File: src/rtl/bf16_log2_core.sv
// ============================================================================
// Module      : bf16_log2_core
// Description : bfloat16 log2 by iterative squaring; integer part from the
//               exponent, fractional bits from repeated squaring of 1.man.
// Revision    : 1.0 - initial release
// ============================================================================
`default_nettype none

module bf16_log2_core #(
    parameter int EXP_WIDTH = 8,
    parameter int MAN_WIDTH = 7,
    parameter int BIAS      = 127
) (
    input  logic                         clk,
    input  logic                         rst,
    input  logic                         valid_i,
    input  logic [EXP_WIDTH+MAN_WIDTH:0] data_i,
    output logic                         ready_o,
    output logic                         valid_o,
    output logic [EXP_WIDTH-1:0]         int_o,
    output logic [MAN_WIDTH-1:0]         frac_o,
    output logic                         err_o
);

    localparam int YW    = MAN_WIDTH + 1;
    localparam int PW    = 2 * YW;
    localparam int CNT_W = $clog2(MAN_WIDTH);
    localparam logic [CNT_W-1:0] C_LAST = CNT_W'(MAN_WIDTH - 1);

    typedef enum logic [1:0] {
        S_IDLE   = 2'd0,
        S_SQUARE = 2'd1,
        S_DONE   = 2'd2
    } state_t;

    state_t                 r_state;
    logic [CNT_W-1:0]       r_cnt;
    logic [YW-1:0]          r_y;
    logic [EXP_WIDTH-1:0]   r_int;
    logic [MAN_WIDTH-2:0]   r_frac;

    logic                   w_sign;
    logic [EXP_WIDTH-1:0]   w_exp;
    logic [MAN_WIDTH-1:0]   w_man;
    logic                   w_invalid;
    logic [EXP_WIDTH-1:0]   w_int;
    logic [YW:0]            w_prod_hi;
    logic [MAN_WIDTH-1:0]   w_prod_unused;
    logic                   w_bit;
    logic [YW-1:0]          w_y_next;
    logic [MAN_WIDTH-1:0]   w_frac_next;

    assign w_sign    = data_i[EXP_WIDTH+MAN_WIDTH];
    assign w_exp     = data_i[EXP_WIDTH+MAN_WIDTH-1:MAN_WIDTH];
    assign w_man     = data_i[MAN_WIDTH-1:0];
    // Any sign bit (including -0.0), zero/denormal or inf/NaN has no real log2
    assign w_invalid = w_sign | (w_exp == '0) | (w_exp == {EXP_WIDTH{1'b1}});
    assign w_int     = w_exp - EXP_WIDTH'(BIAS);

    // Only product bits [PW-1:MAN_WIDTH] feed the next Q1.7 operand
    assign {w_prod_hi, w_prod_unused} = {{YW{1'b0}}, r_y} * {{YW{1'b0}}, r_y};
    assign w_bit       = w_prod_hi[YW];
    assign w_y_next    = w_bit ? w_prod_hi[YW:1] : w_prod_hi[YW-1:0];
    assign w_frac_next = {r_frac, w_bit};

    always_ff @(posedge clk or posedge rst) begin
        if (rst) begin
            r_state <= S_IDLE;
            r_cnt   <= '0;
            r_y     <= '0;
            r_int   <= '0;
            r_frac  <= '0;
            ready_o <= 1'b1;
            valid_o <= 1'b0;
            int_o   <= '0;
            frac_o  <= '0;
            err_o   <= 1'b0;
        end else begin
            case (r_state)
                S_IDLE: begin
                    if (valid_i) begin
                        ready_o <= 1'b0;
                        if (w_invalid) begin
                            int_o   <= {1'b1, {(EXP_WIDTH-1){1'b0}}};
                            frac_o  <= '0;
                            err_o   <= 1'b1;
                            valid_o <= 1'b1;
                            r_state <= S_DONE;
                        end else begin
                            r_int   <= w_int;
                            r_y     <= {1'b1, w_man};
                            r_cnt   <= '0;
                            r_frac  <= '0;
                            r_state <= S_SQUARE;
                        end
                    end
                end
                S_SQUARE: begin
                    r_y    <= w_y_next;
                    r_frac <= w_frac_next[MAN_WIDTH-2:0];
                    if (r_cnt == C_LAST) begin
                        int_o   <= r_int;
                        frac_o  <= w_frac_next;
                        err_o   <= 1'b0;
                        valid_o <= 1'b1;
                        r_state <= S_DONE;
                    end else begin
                        r_cnt <= r_cnt + CNT_W'(1);
                    end
                end
                S_DONE: begin
                    valid_o <= 1'b0;
                    ready_o <= 1'b1;
                    r_state <= S_IDLE;
                end
                default: begin
                    valid_o <= 1'b0;
                    ready_o <= 1'b1;
                    r_state <= S_IDLE;
                end
            endcase
        end
    end

endmodule

`default_nettype wire
File: config.mk
export PLATFORM = asap7
export DESIGN_NAME = bf16_log2_core
export DESIGN_NICKNAME = d
export VERILOG_FILES = /design/src/rtl/bf16_log2_core.sv
export SDC_FILE = /design/constraint.sdc
export NUM_CORES = 1
export LEC_CHECK = 0
export ABC_CLOCK_PERIOD_IN_PS = 470
export BUFFER_PORTS_ARGS = -buffer_cell BUFx2_ASAP7_75t_R
export CAP_MARGIN = 20
export CORE_MARGIN = 3
export CORE_UTILIZATION = 30
export CORNER = BC
export CTS_CLUSTER_DIAMETER = 5
export DETAILED_ROUTE_END_ITERATION = 12
export GPL_TIMING_DRIVEN = 0
export SLEW_MARGIN = 20
export SYNTH_ARGS = -nofsm -noshare
export SYNTH_HDL_FRONTEND = slang
export SYNTH_SLANG_ARGS = --single-unit
File: constraint.sdc
# times in ps, capacitances in fF
create_clock -name clk -period 470 [get_ports clk]
set_input_delay 23.5 -clock clk [delete_from_list [all_inputs] [get_ports clk]]
set_output_delay 23.5 -clock clk [all_outputs]
set_load 5 [all_outputs]
==> run metrics, run 1 <==
Most common cell on crit path FAx1; Worst Path Buf+Inv 5; crit path launch type register; antenna cells 0; Boundary Pins 37; final std cells w/o fill 604; top-count cell post-synth INVx1; failing checks negative setup slack; GRT overflow 0; Cells after Synth 395; initial drt markers 102; Inst Count DP 571; Critical Path Fanout Max 5; fin util 37.5%; status complete, but fails checks; post-synthesis cell area 54.0 sq um; Post-route DRC 0; hold path endpoint ready_o; Final Max Tran Viols 0; chip width 19.4 um; clk_skew 2.60 ps; share of flip-flops with an asynchronous set or reset 100%; core area 174 sq um; setup tns final -95.9 ps; drt pass-1 iters 4; area grow syn2layout 20.6%; vias per inst 6.72; post-synth top area share 31.6%; total CTS buffers 5; unrepaired setup endpoints after global routing true; critical path endpoint category register; RePlAce Congestion 0.566; Slew Limit Headroom 53.6%; Vias 4058; post-DP HPWL 976 um; Clock Latency Late Sink 43 ps; worst r2r dst r_y[4]; Nets 538; number of buffers added on ports 36; Setup WS pre-CTS -98.9 ps; WHS Path Cells 3; Crit-path slowest cell FAx1; endpoints failing hold 0; fin crit share 107%; final wirelength 1.25 mm; Worst Tran Pin Value 148 ps; #FFs+latches synth 45; Final ANT Viol Nets 0; Final Critical Period 505 ps; htree depth 2; post-synthesis sequential area ratio 31.6%; final setup fails 4; row count 48; Post-synth top cells INVx1 (47), DFFASRHQNx1 (45), NOR2x1 (22); clk slew on worst S/H paths 19 ps; Die Area 377 sq um; crit-path max cell delay 48 ps; root buf cell BUFx4; area leader, netlist DFFASRHQNx1; CTS Buffer Depth 2; Simple-Gate Fraction of Synth Area 21.3%; GRT Util Overall 3.92%; CP cell instances BUFx6f, BUFx3, NOR2x2, XNOR2x2, XNOR2x2, FAx1, INVx1, FAx1, INVx1, FAx1, MAJx2, MAJx2, AND2x2, OR3x2, NOR3x1, NOR2x1, FAx1, BUFx3, AND3x1, AO32x1, AO221x1; r2r setup slk -35 ps; Die Ht 19.4 um; Hold Path Class input port to register; synth unique cells 46; Synth Warn # 1; PnR worst setup slack -34.8 ps; largest net degree at the start of global routing 46; Synth Flop Type DFFASRHQNx1; Reg2Reg Depth 21; Max-Cap Viols 0; Routed WL per cell 2.07 um; Reg-to-Reg Start r_y[5]; synthesized-area fraction occupied by adder cells 6.48%; Arrival @ worst endpoint 535 ps; share of layout cells above drive strength 1 40.0%; combinational family with the most area after synthesis compound AO/OA/AOI/OAI gates; Avg Cell Area, Syn 0.137 sq um; WS Path Type register to register; Initial Util 31.1%; WP data required 500 ps; Crit path max-delay family adder cells; TritonCTS sink count 45; CTS tree done; min-delay src valid_i; Fmax 1.98 GHz; vias in the first global route 3708; compound-cell area share of the yosys netlist 25.1%; XOR/XNOR Fraction of Synth Area 7.18%; first-pass GRT wire length 1.97 mm; synth top area cells DFFASRHQNx1 (32%), OAI22x1 (5.7%), XNOR2x2 (5.0%)
[how the worst max path moves through the flow]
stage,start,end,slack (ps),cells past startpoint
after detailed placement,r_y[6],r_y[4],-99,19
final,r_y[5],r_y[4],-35,21
after global routing,r_y[5],r_y[4],-48,21
after floorplan,r_y[6],r_y[4],-45,20
after CTS,r_y[5],r_y[4],-35,20
after global placement,r_y[6],r_y[4],-96,19
[worst min-delay path: cells and delay by family]
kind | cells | cell delay (ps)
and+or+nand+nor | 1 | 17
buffers and inverters | 1 | 12
AOI/OAI and AO/OA | 1 | 7
[metal layers]
metal	up-vias	GRT usage, %	wire (um)
M3	215	7.73	609
M6	0	0	0
M2	2284	8.66	462
M5	0	0.696	21
M7	-	0	0
M4	34	1.93	160
M1	1525	-	-
[sequential cells by signal (all words and copies together), names as in the netlist]
register  count
err_o         1
frac_o        7
int_o         8
r_cnt         3
r_frac        6
r_int         8
r_state       2
r_y           8
ready_o       1
valid_o       1
[stage by stage]
stage / cell area [sq um] / hold slack [ps]
finish: 65.1 / 3.24
detailed placement: 61.8 / 39.0
global placement: 61.7 / 38.6
floorplan: 56.3 / 31.6
CTS: 64.5 / 1.79
global route: 65.1 / 1.84
[cell families (layout without fill, tap and decap cells)]
group,count (synthesis),in the layout
simple gates,122,122
compound gates,107,107
buf+inv,76,145
flops,45,45
xor+xnor,24,24
fa+ha+maj,20,20
other cells,1,45
[cell type report]
type / instances / area (sq um)
fill: 843 / 108
multi-input combinational: 273 / 32.7
sequential: 45 / 17.1
timing repair buffer: 65 / 5.16
tap: 96 / 2.80
inverter: 52 / 2.42
buffer: 20 / 2.00
tie: 45 / 1.97
clock buffer: 7 / 0.977
clock inverter: 1 / 0.0875
[timing repair]
item,CTS,global route
gates resized for setup,6,1
pin swaps,18,8
hold buffers,0,0
setup endpoints to repair,5,4
setup buffers,22,7
[layout by cell type, fill, tap and decap left out, types with 9 or more instances in the layout]
master and instances:
OA21x2 21, OR3x1 19, OAI21x1 9, INVx1 44, AND3x1 18, OAI22x1 21
NOR2x1 18, AO21x1 15, XNOR2x2 17, TIEHIx1 45, NAND2x1 13, FAx1 12
BUFx3 30, AND2x2 18, BUFx2 49, DFFASRHQNx1 45
Power of run 1 is not shown: default switching activity piles up to over one toggle a cycle in this logic, so the estimate is an artifact.
==> inputs of run 2 (changes only) <==
--- a/config.mk
+++ b/config.mk
@@ -6,7 +6,7 @@
 export NUM_CORES = 1
 export LEC_CHECK = 0
 export ABC_CLOCK_PERIOD_IN_PS = 470
-export BUFFER_PORTS_ARGS = -buffer_cell BUFx2_ASAP7_75t_R
+export BUFFER_PORTS_ARGS = -buffer_cell BUFx4_ASAP7_75t_R
 export CAP_MARGIN = 20
 export CORE_MARGIN = 3
 export CORE_UTILIZATION = 30
@@ -14,6 +14,7 @@
 export CTS_CLUSTER_DIAMETER = 5
 export DETAILED_ROUTE_END_ITERATION = 12
 export GPL_TIMING_DRIVEN = 0
+export SETUP_SLACK_MARGIN = 40.0
 export SLEW_MARGIN = 20
 export SYNTH_ARGS = -nofsm -noshare
 export SYNTH_HDL_FRONTEND = slang
==> run 2 against run 1 <==
The run still ends with negative setup slack unresolved. Cell area increased by 2.1%. Die area unchanged. Maximum frequency decreased by 0.70%.
==> run metrics, run 2 (synthesis gave the netlist of run 1 again) <==
M4 GRT Util 1.84% (was 1.93%); WP data required 500 ps (about the same); WS Path Type register to register (unchanged); TritonCTS sink count 45 (unchanged); root buf cell BUFx4 (unchanged); initial drt markers 121 (was 102); grt M2 use 9.00% (was 8.66%); Nets 541 (was 538); Max-Cap Viols 0 (unchanged); Post-route DRC 0 (unchanged); area occupied by multi-input gates 32.7 sq um (about the same); fill cell count 832 (was 843); M3 Track Usage GR 7.32% (was 7.73%); Most common cell on crit path FAx1 (unchanged); WHS Path Cells 3 (unchanged); Reg2Reg Depth 21 (unchanged); GRT overflow 0 (unchanged); Worst Path Buf+Inv 5 (unchanged); Boundary Pins 37 (unchanged); Final ANT Viol Nets 0 (unchanged); core area 174 sq um (unchanged); unrepaired setup endpoints after global routing true (unchanged); row count 48 (unchanged); Hold Path Class input port to register (unchanged); RePlAce Congestion 0.567 (was 0.566); drt pass-1 iters 4 (unchanged); Clock Latency Late Sink 43 ps (about the same); Largest regs int_o x8, r_int x8, r_y x8 (unchanged); Initial Util 31.1% (unchanged); share of layout cells above drive strength 1 40.1% (was 40.0%); total CTS buffers 5 (unchanged); crit-path max cell delay 49 ps (was 48 ps); critical path endpoint category register (unchanged); Die Ht 19.4 um (unchanged); CTS tree done (unchanged); hold_ws 5.12 ps (was 3.24 ps); antenna cells 0 (unchanged); Slew Limit Headroom 52.4% (was 53.6%); largest net degree at the start of global routing 46 (unchanged); GRT Util Overall 3.89% (was 3.92%); gr busiest metal M2 (unchanged); number of buffers added on ports 36 (unchanged); crit path launch type register (unchanged); Final Max Tran Viols 0 (unchanged); fin crit share 108% (was 107%); CTS Buffer Depth 2 (unchanged); area grow syn2layout 23.1% (was 20.6%); Vias 4054 (was 4058); PnR worst setup slack -38.4 ps (was -34.8 ps); clk slew on worst S/H paths 19 ps (about the same); Arrival @ worst endpoint 539 ps (was 535 ps); clk_skew 2.08 ps (was 2.60 ps); first-pass GRT wire length 1.94 mm (was 1.97 mm); Setup WS pre-CTS -94.8 ps (was -98.9 ps); Crit. path cell count 21 (unchanged); endpoints failing hold 0 (unchanged); Final Critical Period 508 ps (was 505 ps); Routed WL per cell 2.05 um (was 2.07 um); Crit-path slowest cell DFFASRHQNx1 (was FAx1); CTS Hold Bufs 0 (unchanged); chip width 19.4 um (unchanged); vias in the first global route 3604 (was 3708); Crit path max-delay family adder cells (unchanged); M4 WL 161 um (was 160 um); htree depth 2 (unchanged); fin util 38.3% (was 37.5%); final wirelength 1.25 mm (about the same); vias per inst 6.68 (was 6.72); register area 17.1 sq um (unchanged); most frequent cells in the layout INVx1 (46), DFFASRHQNx1 (45), TIEHIx1 (45) (was BUFx2 (49), DFFASRHQNx1 (45), TIEHIx1 (45)); DR WL M3 595 um (was 609 um); Worst Tran Pin Value 152 ps (was 148 ps); Critical Path Fanout Max 7 (was 5); final setup fails 4 (unchanged); CP cell instances BUFx6f, BUFx12f, NOR2x2, XNOR2x2, XNOR2x2, FAx1, INVx1, FAx1, INVx1, FAx1, MAJx2, MAJx2, AND2x2, OR3x2, NOR3x1, NOR2x1, FAx1, BUFx3, AND3x1, AO32x1, AO221x1 (was BUFx6f, BUFx3, NOR2x2, XNOR2x2, XNOR2x2, FAx1, INVx1, FAx1, INVx1, FAx1, MAJx2, MAJx2, AND2x2, OR3x2, NOR3x1, NOR2x1, FAx1, BUFx3, AND3x1, AO32x1, AO221x1); commonest non-fill, non-tap cell in the layout INVx1 (was BUFx2); Die Area 377 sq um (unchanged); post-DP HPWL 966 um (was 976 um); M2 WL 464 um (was 462 um); Fmax 1.97 GHz (was 1.98 GHz); failing checks negative setup slack (unchanged); status complete, but fails checks (unchanged)
## run 2: area by class of cell
cell class	count	share of cell area, %
Buffer	24	3.95
Clock buffer	6	0.877
Clock inverter	2	0.263
Inverter	52	3.60
Multi-Input combinational cell	273	49.2
Sequential cell	45	25.7
Tap cell	96	4.21
Tie cell	45	2.96
Timing Repair Buffer	64	9.25
## run 2: layer usage
layer  vias up  share of wire (%)
M7           -                  0
M6           0                  0
M5           0                2.0
M4          35                 13
M3         232                 48
M2        2256                 37
M1        1531                  -
## run 2: what timing repair did
item,4_1_cts,5_1_grt
setup buffers,19,9
gates cloned,0,0
endpoints found under the setup margin,7,6
gates resized for setup,6,3
pin swaps,16,7
## run 2: worst paths after layout
kind / startpoint / slack (ps) / endpoint
hold reg to reg: ready_o / 38 / ready_o
max in group asynchronous: rst / 391 / ready_o
setup / recovery: r_y[6] / -38 / r_y[4]
setup reg to reg: r_y[6] / -38 / r_y[4]
min in group asynchronous: rst / 14 / int_o[0]
hold / removal: data_i[7] / 5 / r_int[0]
## run 2: through the flow
stage | instances | area, sq um | setup TNS [ps]
CTS | 598 | 65.6 | -112
finish | 607 | 66.5 | -102
detailed placement | 571 | 62.8 | -309
floorplan | 439 | 56.3 | -125
global route | 607 | 66.5 | -153
global placement | 571 | 62.8 | -316
## run 2: worst register-to-register path: stages (launching register included)
cell and delay (ps):
DFFASRHQNx1 49, BUFx6f 18, BUFx12f 15, NOR2x2 9, XNOR2x2 24, XNOR2x2 28, FAx1 29, INVx1 14
FAx1 29, INVx1 12, FAx1 47, MAJx2 28, MAJx2 26, AND2x2 16, OR3x2 25, NOR3x1 13
NOR2x1 15, FAx1 31, BUFx3 18, AND3x1 17, AO32x1 17, AO221x1 15
Power of run 2 is left out for the same reason.
